File: config.mk
export PLATFORM = ihp-sg13g2
export DESIGN_NAME = mem_arbiter
export DESIGN_NICKNAME = d
export VERILOG_FILES = /design/src/rtl/mem_arb_pkg.sv /design/src/rtl/wait_counter.sv /design/src/rtl/mem_arbiter.sv
export SDC_FILE = /design/constraint.sdc
export NUM_CORES = 1
export LEC_CHECK = 0
export BUFFER_PORTS_ARGS = -buffer_cell sg13g2_buf_2
export CAP_MARGIN = 10
export CORE_UTILIZATION = 25
export CTS_BUF_LIST = sg13g2_buf_4 sg13g2_buf_8
export DETAILED_ROUTE_END_ITERATION = 10
export SETUP_SLACK_MARGIN = 0.05
export SKIP_LAST_GASP = 1
export SYNTH_ARGS = -nofsm -noshare
export SYNTH_HDL_FRONTEND = slang
export SYNTH_SLANG_ARGS = --single-unit
File: constraint.sdc
create_clock -name clk -period 1.4 [get_ports clk]
set_input_delay 0.21 -clock clk [delete_from_list [all_inputs] [get_ports clk]]
set_output_delay 0.21 -clock clk [all_outputs]
set_load 0.005 [all_outputs]
File: src/rtl/mem_arb_pkg.sv
// Shared types for the CPU/debug memory-port arbiter.
// Pure declarations: no latency or flow-control behaviour of its own.
package mem_arb_pkg;

   typedef enum logic [1:0] {
      IDLE   = 2'd0,
      ACCESS = 2'd1,
      WAIT   = 2'd2,
      DONE   = 2'd3
   } arb_state_t;

   typedef enum logic {
      CPU = 1'b0,
      DBG = 1'b1
   } owner_t;

   // Wait-counter width; a zero wait-state build still needs one bit.
   function automatic int cnt_width(input int ws);
      return (ws < 1) ? 1 : $clog2(ws + 1);
   endfunction

endpackage

File: src/rtl/wait_counter.sv
// Loadable down-counter for memory wait states; o_last marks the final wait cycle.
// Count is visible the cycle after load and saturates at zero; no backpressure.
module wait_counter
   import mem_arb_pkg::*;
#(
   parameter int WAIT_STATES = 2,
   localparam int CW = cnt_width(WAIT_STATES)
) (
   input  logic clk,
   input  logic reset,
   input  logic i_load,
   input  logic i_dec,
   output logic o_last
);

   logic [CW-1:0] r_count;

   always_ff @(posedge clk or negedge reset) begin
      if (!reset) begin
         r_count <= '0;
      end else if (i_load) begin
         r_count <= CW'(WAIT_STATES);
      end else if (i_dec && (r_count != '0)) begin
         r_count <= r_count - 1'b1;
      end
   end

   assign o_last = (r_count == CW'(1));

endmodule

File: src/rtl/mem_arbiter.sv
// Round-robin arbiter sharing one memory port between the CPU and the debug/loader port.
// Ready 2+WAIT_STATES cycles after the request is sampled in IDLE; losers hold req until served.
module mem_arbiter
   import mem_arb_pkg::*;
#(
   parameter int WAIT_STATES = 2,
   parameter int ADDR_W      = 32,
   parameter int DATA_W      = 32
) (
   input  logic              clk,
   input  logic              reset,
   input  logic              cpu_req,
   input  logic              dbg_req,
   input  logic              cpu_we,
   input  logic              dbg_we,
   input  logic [ADDR_W-1:0] cpu_addr,
   input  logic [ADDR_W-1:0] dbg_addr,
   input  logic [DATA_W-1:0] cpu_wdata,
   input  logic [DATA_W-1:0] dbg_wdata,
   output logic [DATA_W-1:0] cpu_rdata,
   output logic [DATA_W-1:0] dbg_rdata,
   output logic              cpu_ready,
   output logic              dbg_ready,
   output logic              mem_en,
   output logic              mem_we,
   output logic [ADDR_W-1:0] mem_addr,
   output logic [DATA_W-1:0] mem_wdata,
   input  logic [DATA_W-1:0] mem_rdata,
   output logic              owner,
   output logic [1:0]        dbg_arbstate
);

   arb_state_t        r_state;
   owner_t            r_owner;
   owner_t            r_last_owner;
   owner_t            w_pick;
   logic              r_we;
   logic              r_mem_en;
   logic              r_mem_we;
   logic [ADDR_W-1:0] r_addr;
   logic [DATA_W-1:0] r_wdata;
   logic [DATA_W-1:0] r_cpu_rdata;
   logic [DATA_W-1:0] r_dbg_rdata;
   logic              r_cpu_ready;
   logic              r_dbg_ready;
   logic              w_sel_we;
   logic [ADDR_W-1:0] w_sel_addr;
   logic [DATA_W-1:0] w_sel_wdata;
   logic              w_cnt_last;
   logic              w_to_done;

   wait_counter #(.WAIT_STATES(WAIT_STATES)) u_wait_counter (
      .clk    (clk),
      .reset  (reset),
      .i_load (r_state == ACCESS),
      .i_dec  (r_state == WAIT),
      .o_last (w_cnt_last)
   );

   // On a tie the requester not served last wins.
   always_comb begin
      w_pick = CPU;
      if (cpu_req && dbg_req) begin
         w_pick = (r_last_owner == CPU) ? DBG : CPU;
      end else if (dbg_req) begin
         w_pick = DBG;
      end
   end

   assign w_sel_we    = (w_pick == DBG) ? dbg_we    : cpu_we;
   assign w_sel_addr  = (w_pick == DBG) ? dbg_addr  : cpu_addr;
   assign w_sel_wdata = (w_pick == DBG) ? dbg_wdata : cpu_wdata;

   assign w_to_done = ((r_state == ACCESS) && (WAIT_STATES == 0)) ||
                      ((r_state == WAIT) && w_cnt_last);

   always_ff @(posedge clk or negedge reset) begin
      if (!reset) begin
         r_state      <= IDLE;
         r_owner      <= CPU;
         r_last_owner <= DBG;
         r_we         <= 1'b0;
         r_mem_en     <= 1'b0;
         r_mem_we     <= 1'b0;
         r_addr       <= '0;
         r_wdata      <= '0;
         r_cpu_rdata  <= '0;
         r_dbg_rdata  <= '0;
         r_cpu_ready  <= 1'b0;
         r_dbg_ready  <= 1'b0;
      end else begin
         r_mem_en    <= 1'b0;
         r_mem_we    <= 1'b0;
         r_cpu_ready <= 1'b0;
         r_dbg_ready <= 1'b0;
         if (w_to_done) begin
            if (!r_we) begin
               if (r_owner == CPU) r_cpu_rdata <= mem_rdata;
               else                r_dbg_rdata <= mem_rdata;
            end
            r_cpu_ready <= (r_owner == CPU);
            r_dbg_ready <= (r_owner == DBG);
         end
         case (r_state)
            IDLE: begin
               if (cpu_req || dbg_req) begin
                  r_owner  <= w_pick;
                  r_we     <= w_sel_we;
                  r_addr   <= w_sel_addr;
                  r_wdata  <= w_sel_wdata;
                  r_mem_en <= 1'b1;
                  r_mem_we <= w_sel_we;
                  r_state  <= ACCESS;
               end
            end
            ACCESS:  r_state <= w_to_done ? DONE : WAIT;
            WAIT:    if (w_to_done) r_state <= DONE;
            DONE: begin
               r_last_owner <= r_owner;
               r_state      <= IDLE;
            end
            default: r_state <= IDLE;
         endcase
      end
   end

   assign cpu_rdata    = r_cpu_rdata;
   assign dbg_rdata    = r_dbg_rdata;
   assign cpu_ready    = r_cpu_ready;
   assign dbg_ready    = r_dbg_ready;
   assign mem_en       = r_mem_en;
   assign mem_we       = r_mem_we;
   assign mem_addr     = r_addr;
   assign mem_wdata    = r_wdata;
   assign owner        = r_owner;
   assign dbg_arbstate = r_state;

endmodule

== After elaboration in Yosys (flattened, before gate mapping) ==
Cells that the tools add are included.
Word-level totals
  word-level logic and storage cells: 51
  flip-flop bits (word level): 139
  input port bits: 166
  output and inout bits: 135
Operators by class
  bitwise operators: 2
  add/sub/neg operators: 1
  muxes and demuxes: 18
  reductions and logical operators: 11
  equality and inequality tests: 6
Operator list (count)
  2-to-1 mux 32 bit: 2
  2-to-1 mux 1 bit: 11
  2-to-1 mux 2 bit: 4
  case mux 2 bit (4 select lines): 1
  AND reduction 3 bit: 2
  equality test 2 x 1 -> 1 bit, second input constant: 2
  equality test 2 bit, second input constant: 2
  != test 2 bit, second input constant: 2
  AND reduction 2 bit: 2
  nonzero test 2 bit: 2
  logical AND 1 bit: 3
  logical NOT 2 bit: 1
  inverter 1 bit: 2
  subtractor 2 x 1 -> 2 bit, second input constant: 1
  logical OR 1 bit: 1

== Longest topological paths before layout ==
Gate-level depths: netlist of run 1.
  depth after elaboration: 5
  mapped depth: 7
  mapped depth without buffers: 4

== Cells and area by module ==
A second synthesis of run 1 with hierarchy kept.
Second synthesis, totals
  cells, all modules: 628
  area total of the unflattened synthesis: 12126.8 µm²
Modules (own cells, without submodules)
  mem_arbiter: area an instance 11967.1 µm², cells an instance 620, seq. area each 6711.5 µm², instances 1
  wait_counter: area an instance 159.7 µm², cells an instance 8, seq. area each 98.0 µm², instances 1

== Worst setup path before layout of run 1 ==
Ideal clock, no wire load.
  kind: register -> register
  start point: register r_state[1] (netlist: dbg_arbstate[1])
  end point: register r_dbg_rdata[10] (netlist: dbg_rdata[10])
  setup slack: 182 ps
  arrival time: 1096 ps
  path buffers: 3
  clock period less this slack: 1218 ps
  library setup time: 122 ps
  stages on the path, launching flop included: 7
  path through: dfrbpq_1 -> buf_16 -> nand3b_1 -> buf_4 -> nor4_2 -> buf_8 -> mux2_1
On the way
  longest elaborated chain between the ends: 3
Ends and longest elaborated chain
  start, declared: line mem_arbiter.sv:33  | arb_state_t r_state;
  start signal, assigned: line mem_arbiter.sv:116  | ACCESS: r_state <= w_to_done ? DONE : WAIT;
  equality test 2 bit: line mem_arbiter.sv:75  | ((r_state == WAIT) && w_cnt_last);
  logical AND 1 bit: line mem_arbiter.sv:75
  AND reduction 3 bit (no line)
  end signal, assigned: line mem_arbiter.sv:99  | else r_dbg_rdata <= mem_rdata;
  end, declared: line mem_arbiter.sv:43  | logic [DATA_W-1:0] r_dbg_rdata;
Every way passes these cells.
A chain may end at the register's enable or synchronous reset.

== Final worst setup path of run 1 ==
  start point: register u_wait_counter.r_count[0]
  end point: register r_dbg_rdata[13] (netlist: dbg_rdata[13])
On the way
  longest elaborated chain between the ends: 3
Ends and longest elaborated chain
  start, declared: line wait_counter.sv:16  | logic [CW-1:0] r_count;
  start signal, assigned: line wait_counter.sv:22  | r_count <= CW'(WAIT_STATES);
  start signal, assigned: line wait_counter.sv:24  | r_count <= r_count - 1'b1;
  equality test 2 x 1 -> 1 bit: line wait_counter.sv:28  | assign o_last = (r_count == CW'(1));
  logical AND 1 bit: line mem_arbiter.sv:75
  AND reduction 3 bit (no line)
Every way passes these cells.

==> run metrics, run 1 <==
TritonRoute pass-1 iters=4; critical path data required time=1.57 ns; pin count of the biggest net entering global routing=17; # resized after CTS=0; WL Metal3=about 17 mm; fin crit period=between 1 and 1.5 ns; nets=between 1000 and 1500; Starting Density=25.6%; post-synthesis register bit count=about 140; leading area contributor after synthesis=dfrbpq_1; Worst Tran Pin Value=0.327 ns; Compound-Gate Fraction of Synth Area=between 10% and 20%; chip width=255 µm; vias in the first global route=6776; CTS root buf=buf_8; vias=6247; final setup fails=0; status=finished with violations; CTS Sinks=approximately 140; synth cell count leaders=dfrbpq_1 (139), inv_1 (70), o21ai_1 (69); critical path depth=5; crit-path cells=nand3b_1, nor4_2, buf_8, buf_8, mux2_1; failing checks=max-fanout violations; sequential fraction of the synthesis area=56.3%; share of cells above drive strength 1=roughly 37%; post-synthesis mux area share=9.64%; area delta synth->final=37.8%; initial DRC count=380; Core ar.=47300 µm²; final period utilization=89.9%; clk buf depth=3; final hold vios=0; Cell Area, Synth=approximately 12000 µm²; Reg area=between 6000 and 7000 µm²; Max Slew Vio Count=0; initial antenna violation count=0; H-tree Lvls=5; TritonCTS Buffers=slightly below 50; Simple-Gate Fraction of Synth Area=under 10%; RSZ-0062 raised after global routing=false; final setup TNS=0 ns; Total Wirelength=34.9 mm; worst path bufs/invs=2; CTS tree=done; Netlist cell types=26; WP data arrival=about 1.4 ns; clock skew=approximately 0.0080 ns; main combinational cell family by area after synthesis=compound AO/OA/AOI/OAI gates; DRC Markers=0; Lkg Pwr=roughly 2000 nW; # diodes=0; post-synthesis instance total=between 600 and 700; Metal2 WL=17.2 mm; total power per unit cell area=between 1000 and 1500 nW/µm²; worst-path maximum fanout=8; Final HPWL DP=between 20 and 30 mm; I/O pins=301; R2R depth=5; HP Class=in -> reg; xor-xnor portion of the synthesized cell area=0.120%; Reg clk slew, reported paths=0.03 ns; via-per-instance ratio=around 6.0; final core occ=approximately a third; Die Ht=255 µm; antenna-violating nets left=0; DR WL Metal4=522 µm; FMAX=around 790 MHz; # rows=57; syn_nets=around 800; CP Launch Type=register; ys flop type=dfrbpq_1; global-route wire length before repair=50.7 mm; Post-CTS Setup Bufs=0; synth top area cells=dfrbpq_1 (56%), mux2_1 (9.3%), a221oi_1 (7.8%), a22oi_1 (5.8%), o21ai_1 (5.2%); Max Cap Viol=0; multi-input logic area=about 4300 µm²; syn_area_per_cell=around 19 µm²; Final Wtd Congestion=between 0.5 and 0.6; Peak supply drop=9860 µV; port bufs=300; Yosys warning count=1; max-fanout violation count=1; Crit. End Element=register; Hold-fix buffers, CTS=0; Crit path largest cell delay=about 0.30 ns; family with the most delay on the worst path=simple AND/OR/NAND/NOR gates; # Taps=0; Worst Hold Path Cells=3; crit-path most repeated cell=buf_8; Max Used Layer=Metal5; clock latency on the worst-skew pair=roughly 0.30 ns; most frequent cell after synthesis=dfrbpq_1; Yosys top cell area share=56.3%; CP Class=reg -> reg; slowest cell on the critical path=nor4_2; die area=between 60000 and 70000 µm²; grt ovf=0; all-layer global routing usage=between 6 and 7%; wire per inst=~33 µm; fillers=approximately 3000; Rel. slew slack=roughly 87%
-- worst paths after layout --
check | slack (ns) | start | end
min in group asynchronous | 0.29 | reset | dbg_rdata[6]
max reg2reg | 0.14 | u_wait_counter.r_count[0] | dbg_rdata[13]
min | 0.09 | cpu_addr[10] | mem_addr[10]
min reg2reg | 0.30 | mem_wdata[21] | mem_wdata[21]
max | 0.14 | u_wait_counter.r_count[0] | dbg_rdata[13]
max in group asynchronous | 0.76 | reset | cpu_rdata[0]
-- state kept, by name, indices dropped and copies added (netlist names) --
| signal | count |
|---|---|
| u_wait_counter.r_count | 2 |
| dbg_ready | 1 |
| mem_we | 1 |
| cpu_rdata | 32 |
| mem_en | 1 |
| r_we | 1 |
| cpu_ready | 1 |
| dbg_rdata | 32 |
| dbg_arbstate | 2 |
| owner | 1 |
| mem_wdata | 32 |
| mem_addr | 32 |
| r_last_owner | 1 |
-- power by group --
group          total, mW  switching, mW  internal [mW]
Clock               3.92           1.33           2.58
Sequential          8.67          0.706           7.96
Combinational       4.49           2.17           2.31
Total               17.1           4.21           12.9
-- worst register-to-register path, stage delays in order (launching register included) --
cell and delay (ns):
dfrbpq_1 0.21, nand3b_1 0.18, nor4_2 0.30, buf_8 0.18
buf_8 0.10, mux2_1 0.16
-- cells by family (layout without fill, tap and decap cells) --
family | count (synthesis) | count (layout)
AOI/OAI and AO/OA | 203 | 203
xor gates and xnor gates | 1 | 1
buffers and inverters | 140 | 556
DFF | 139 | 139
muxes | 64 | 64
and+or+nand+nor | 84 | 84
-- routing by layer --
layer | vias up | track usage [%]
Metal4 | 3 | 0
Metal5 | - | 0
Metal3 | 121 | 12.1
Metal2 | 2902 | 15.9
Metal1 | 3221 | -
-- stage by stage --
step	hold WS (ns)	area, µm²	instances	total power, mW	worst slack (ns)
after floorplan	0.270	12100	631	10.6	0.182
after global placement	0.284	15400	987	13.1	0.193
after detailed placement	0.288	15400	987	13.2	0.133
after CTS	0.0662	16700	1047	17.2	0.131
after global routing	0.0584	16700	1047	18.0	0.0650
final	0.0872	16700	1047	17.1	0.141
-- area by class of cell --
| type | instances | area share (%) |
|---|---|---|
| sequential | 139 | 40.9 |
| clock inverter | 11 | 0.359 |
| multi-input combinational | 352 | 25.6 |
| inverter | 70 | 2.29 |
| timing repair buffer | 426 | 23.9 |
| clock buffer | 49 | 6.94 |
-- placed cells by master, fill, tap and decap left out, types with 2 or more instances in the layout --
cell type  instances
buf_2            313
dfrbpq_1         139
buf_1             89
inv_1             81
o21ai_1           69
buf_8             66
and2_1            65
a221oi_1          65
a22oi_1           65
mux2_1            62
buf_4              7
nand2_1            4
a21oi_1            4
nor2b_1            3
nor3_1             2
nand2b_1           2
nand3_1            2
mux2_2             2
Note: power is estimated with default switching activity, not from simulation.
==> run 2: changes to the inputs <==
PLACE_DENSITY = 0.47   (was unset)
==> run 2 against run 1 <==
The flow still finishes with violations (max-fanout violations). Clock-buffer cell count unchanged. Fmax up 3.3%. Die area unchanged. Sequential cell count unchanged. Largest power group unchanged. Clock power about the same. Worst setup slack better by 0.040 ns. Wire length up 5.1%.
==> run metrics, run 2 (synthesis results as in run 1) <==
area delta synth->final=37.1%; CP Class=reg -> reg; initial DRC count=around 400; worst r2r src=u_wait_counter.r_count[1]; R2R depth=4; initial antenna violation count=0; grt ovf=0; RSZ-0062 raised after global routing=false; Peak supply drop=12400 µV; vias in the first global route=~7000; dpl ws=0.159 ns; Reg clk slew, reported paths=roughly 0.030 ns; Rel. slew slack=between 90% and 100%; worst-path maximum fanout=8; status=finished with violations; clk buf depth=3; worst path bufs/invs=1; final setup TNS=0 ns; final setup fails=0; flop2flop setup slack=between 0.15 and 0.2 ns; Post-CTS Setup Bufs=0; commonest non-fill, non-tap cell in the layout=buf_2; critical path data required time=around 1.6 ns; final period utilization=between 80% and 90%; Setup crit start=u_wait_counter.r_count[1]; Reg area=6810 µm²; # Taps=0; vias=6207; FF-to-FF End=cpu_rdata[7]; worst setup margin=approximately 0.18 ns; WHS=0.0823 ns; # rows=57; HP Class=in -> reg; Crit path largest cell delay=~0.31 ns; CTS root buf=buf_8; Total Wirelength=36.7 mm; chip width=255 µm; I/O pins=about 300; fillers=slightly above 3000; final hold vios=0; wire per inst=roughly 35 µm; total power=17.0 mW; clock skew=0.00757 ns; WP data arrival=1.40 ns; FMAX=just over 800 MHz; Worst Tran Pin Value=between 0.2 and 0.25 ns; # resized after CTS=0; CP Launch Type=register; failing checks=max-fanout violations; Lkg Pwr=slightly above 2000 nW; CTS tree=done; max-fanout violation count=1; TritonRoute pass-1 iters=4; clock latency on the worst-skew pair=roughly 0.3 ns; crit-path cells=nand3b_1, or4_2, buf_1, mux2_1; critical path depth=4; share of cells above drive strength 1=a little over a third; multi-input logic area=roughly 4300 µm²; Final Wtd Congestion=around 0.58; antenna-violating nets left=0; family with the most delay on the worst path=simple AND/OR/NAND/NOR gates; TritonCTS Buffers=between 40 and 50; CTS Sinks=roughly 140; # diodes=0; Crit. End Element=register; pin count of the biggest net entering global routing=17; all-layer global routing usage=under 10%; DRC Markers=0; Die Ht=255 µm; H-tree Lvls=5; Core ar.=roughly 47000 µm²; Max Slew Vio Count=0; total power per unit cell area=slightly above 1000 nW/µm²; worst setup path end=cpu_rdata[7]; global-route wire length before repair=roughly 54 mm; fin crit period=between 1 and 1.5 ns; port bufs=300; Hold-fix buffers, CTS=0; die area=between 60000 and 70000 µm²; Max Cap Viol=0; Starting Density=25.6%; via-per-instance ratio=approximately 5.8; slowest cell on the critical path=or4_2; nets=~1200; most frequent cells in the layout=buf_2 (319), dfrbpq_1 (139), buf_1 (113); Final HPWL DP=29.9 mm
==> run 2: changes by cell type in the layout (fill, tap and decap cells not counted) <==
cell,previous run,this run
buf_4,7,3
buf_8,66,55
buf_2,313,319
buf_1,89,113
==> run 2: how the worst min path moves through the flow <==
stage	cells after the start	end	startpoint	slack [ns]
2_1_floorplan	2	r_last_owner	r_last_owner	0.27
3_3_place_gp	2	mem_wdata[16]	mem_wdata[16]	0.28
3_5_place_dp	2	mem_wdata[31]	mem_wdata[31]	0.29
4_1_cts	3	mem_wdata[10]	cpu_wdata[10]	0.05
5_1_grt	3	mem_wdata[10]	cpu_wdata[10]	0.05
6_report	3	mem_addr[17]	cpu_addr[17]	0.08
==> run 2: final cells by class <==
type | instances | area share, %
Multi-Input combinational cell | 352 | 25.8
Timing Repair Buffer | 441 | 23.5
Clock buffer | 49 | 6.97
Clock inverter | 11 | 0.361
Sequential cell | 139 | 41.1
Inverter | 70 | 2.30
==> run 2: tightest hold or removal path, cell delays in order <==
cell	delay, ns
buf_2	0.06
o21ai_1	0.04
a22oi_1	0.05
==> run 2: per-layer routing <==
metal   track usage [%]  vias to the layer above  wire (µm)
Metal2             15.6                     2892      16600
Metal3             14.1                       73      19700
Metal1                -                     3242          -
Metal4                0                        0        481
Metal5                0                        -          0
==> run 2: metrics by stage <==
step                cell area (µm²)  util, %  cells
detailed placement            15400     32.5   1002
floorplan                     12100        -    631
global route                  16600     35.1   1062
CTS                           16600     35.1   1062
finish                        16600     35.1   1062
global placement              15400     32.5   1002
==> run 2: report_power, final <==
part | switching (mW) | internal [mW] | total (mW)
logic | 2.18 | 2.27 | 4.45
clock network | 1.35 | 2.58 | 3.94
registers | 0.689 | 7.96 | 8.65
total | 4.22 | 12.8 | 17.0
==> run 3: changes to the inputs <==
BUFFER_PORTS_ARGS = -buffer_cell sg13g2_buf_1   (was -buffer_cell sg13g2_buf_2)
==> run 3 against run 2 <==
Clock skew up 0.0039 ns. Sequential cell count is the same. Worst setup slack improved by 0.022 ns. Highest routed layer unchanged. Global-route usage is 0.18 points lower. Clock-buffer cell count did not move. The run still ends with max-fanout violations unresolved. Fmax increased by 1.8%.
==> run metrics, run 3 (synthesis results as in run 1) <==
status=finished with violations; failing checks=max-fanout violations; Final HPWL DP=between 20 and 30 mm; final instance count without filler cells=around 1100; clock latency on the worst-skew pair=approximately 0.31 ns; vias=6116; antenna-violating nets left=0; DRC Markers=0; Starting Density=approximately a quarter; worst-path maximum fanout=8; Die Ht=around 250 µm; Final Wtd Congestion=approximately 0.6; chip width=255 µm; Max Slew Vio Count=0; CP Class=reg -> reg; net switching fraction of the power=about a quarter; crit-path cells=nand3b_1, nor4_2, buf_8, buf_1, mux2_1; initial DRC count=394; port bufs=300; Crit. End Element=register; Rel. slew slack=around 90%; WL Metal3=about 19 mm; Metal2 WL=~16 mm; family with the most delay on the worst path=buffers and inverters; TritonRoute pass-1 iters=4; CTS root buf=buf_8; Placed Cells=1001; commonest non-fill, non-tap cell in the layout=buf_1; via-per-instance ratio=5.76; R2R depth=5; all-layer global routing usage=7.25%; fin crit period=roughly 1.2 ns; Post-CTS Setup Bufs=0; WP data arrival=1.38 ns; TritonCTS Buffers=49; H-tree Lvls=5; Int Power=around 12 mW; total power per unit cell area=around 1000 nW/µm²; # rows=57; part of the power in combinational logic=between 20% and 30%; Net Sw Power=around 4.2 mW; share of cells above drive strength 1=under 10%; pin count of the biggest net entering global routing=17; Reg clk slew, reported paths=roughly 0.030 ns; HP Class=in -> reg; nets=1218; clock share of power=between 20% and 30%; slowest cell on the critical path=dfrbpq_1; worst setup margin=between 0.2 and 0.25 ns; max-fanout violation count=1; critical path data required time=roughly 1.6 ns; dpl ws=about 0.15 ns; Setup crit start=u_wait_counter.r_count[0]; # Taps=0; # diodes=0; final hold vios=0; final setup fails=0; vias in the first global route=a little under 7000; Peak supply drop=just under 9000 µV; clock skew=around 0.011 ns; Reg power frac=between 50 and 60%; FF-to-FF End=dbg_rdata[26]; worst r2r src=u_wait_counter.r_count[0]; CP Launch Type=register; # resized after CTS=0; dpl cell area=around 15000 µm²; Final Instance Area=about 16000 µm²; wire per inst=33.6 µm; Hold-fix buffers, CTS=0; Total Wirelength=approximately 36 mm; final setup TNS=0 ns; final period utilization=85.5%; clk buf depth=3; grt ovf=0; Worst Tran Pin Value=~0.28 ns; FMAX=835 MHz; CTS Sinks=139; area delta synth->final=33.1%; I/O pins=301; RSZ-0062 raised after global routing=false; initial antenna violation count=0; DR WL Metal4=about 540 µm; CTS tree=done; worst setup path end=dbg_rdata[26]; Lkg Pwr=between 2000 and 2500 nW; global-route wire length before repair=between 50 and 60 mm; Crit path largest cell delay=0.21 ns; Max Cap Viol=0; worst path bufs/invs=2; Max Used Layer=Metal4; Core ar.=47300 µm²; die area=between 60000 and 70000 µm²; most frequent cells in the layout=buf_1 (405), dfrbpq_1 (139), inv_1 (81); critical path depth=5; flop2flop setup slack=a little over 0.2 ns
==> run 3: cell types whose count changed in the layout (fill, tap and decap cells not counted) <==
cell	change
buf_8	+2
buf_1	+292
buf_2	-299
buf_4	+4
==> run 3: worst min-delay path, cell delays in order <==
cell,delay (ns)
buf_1,0.05
o21ai_1,0.04
a22oi_1,0.05
==> run 3: worst min-delay path by stage <==
stage / startpoint / end / cells past startpoint
after floorplan: r_last_owner / r_last_owner / 2
after global placement: mem_addr[0] / mem_addr[0] / 2
after detailed placement: mem_addr[17] / mem_addr[17] / 2
after CTS: cpu_wdata[10] / mem_wdata[10] / 3
after global routing: cpu_addr[4] / mem_addr[4] / 3
final: cpu_addr[17] / mem_addr[17] / 3
==> run 3: cell type report <==
class,count,area [µm²]
inverters,70,381
flip-flops and latches,139,6810
repair buffers,440,3410
multi-input cells,352,4270
fillers,3110,31200
clock inverters,11,59.9
clock buffers,49,1160
==> run 3: stage by stage <==
stage / power [mW] / hold slack [ns] / utilization, %
after floorplan: 10.6 / 0.270 / -
after global placement: 12.8 / 0.283 / 31.5
after detailed placement: 12.8 / 0.287 / 31.5
after CTS: 16.8 / 0.0505 / 34.0
after global routing: 17.6 / 0.0376 / 34.0
final: 16.6 / 0.0811 / 34.0
==> run 3: power by group through the flow <==
stage	clock network [mW]	logic (mW)	registers, mW
after floorplan	0	2.01	8.55
after detailed placement	0	4.12	8.65
final	3.95	4.02	8.60
after global placement	0	4.08	8.67
after CTS	4.04	4.12	8.63
after global routing	4.25	4.53	8.78
==> run 3: per-layer routing <==
metal | track usage, % | vias up
Metal1 | - | 3244
Metal2 | 15.2 | 2806
Metal3 | 13.7 | 66
Metal4 | 0.140 | 0
Metal5 | 0 | -
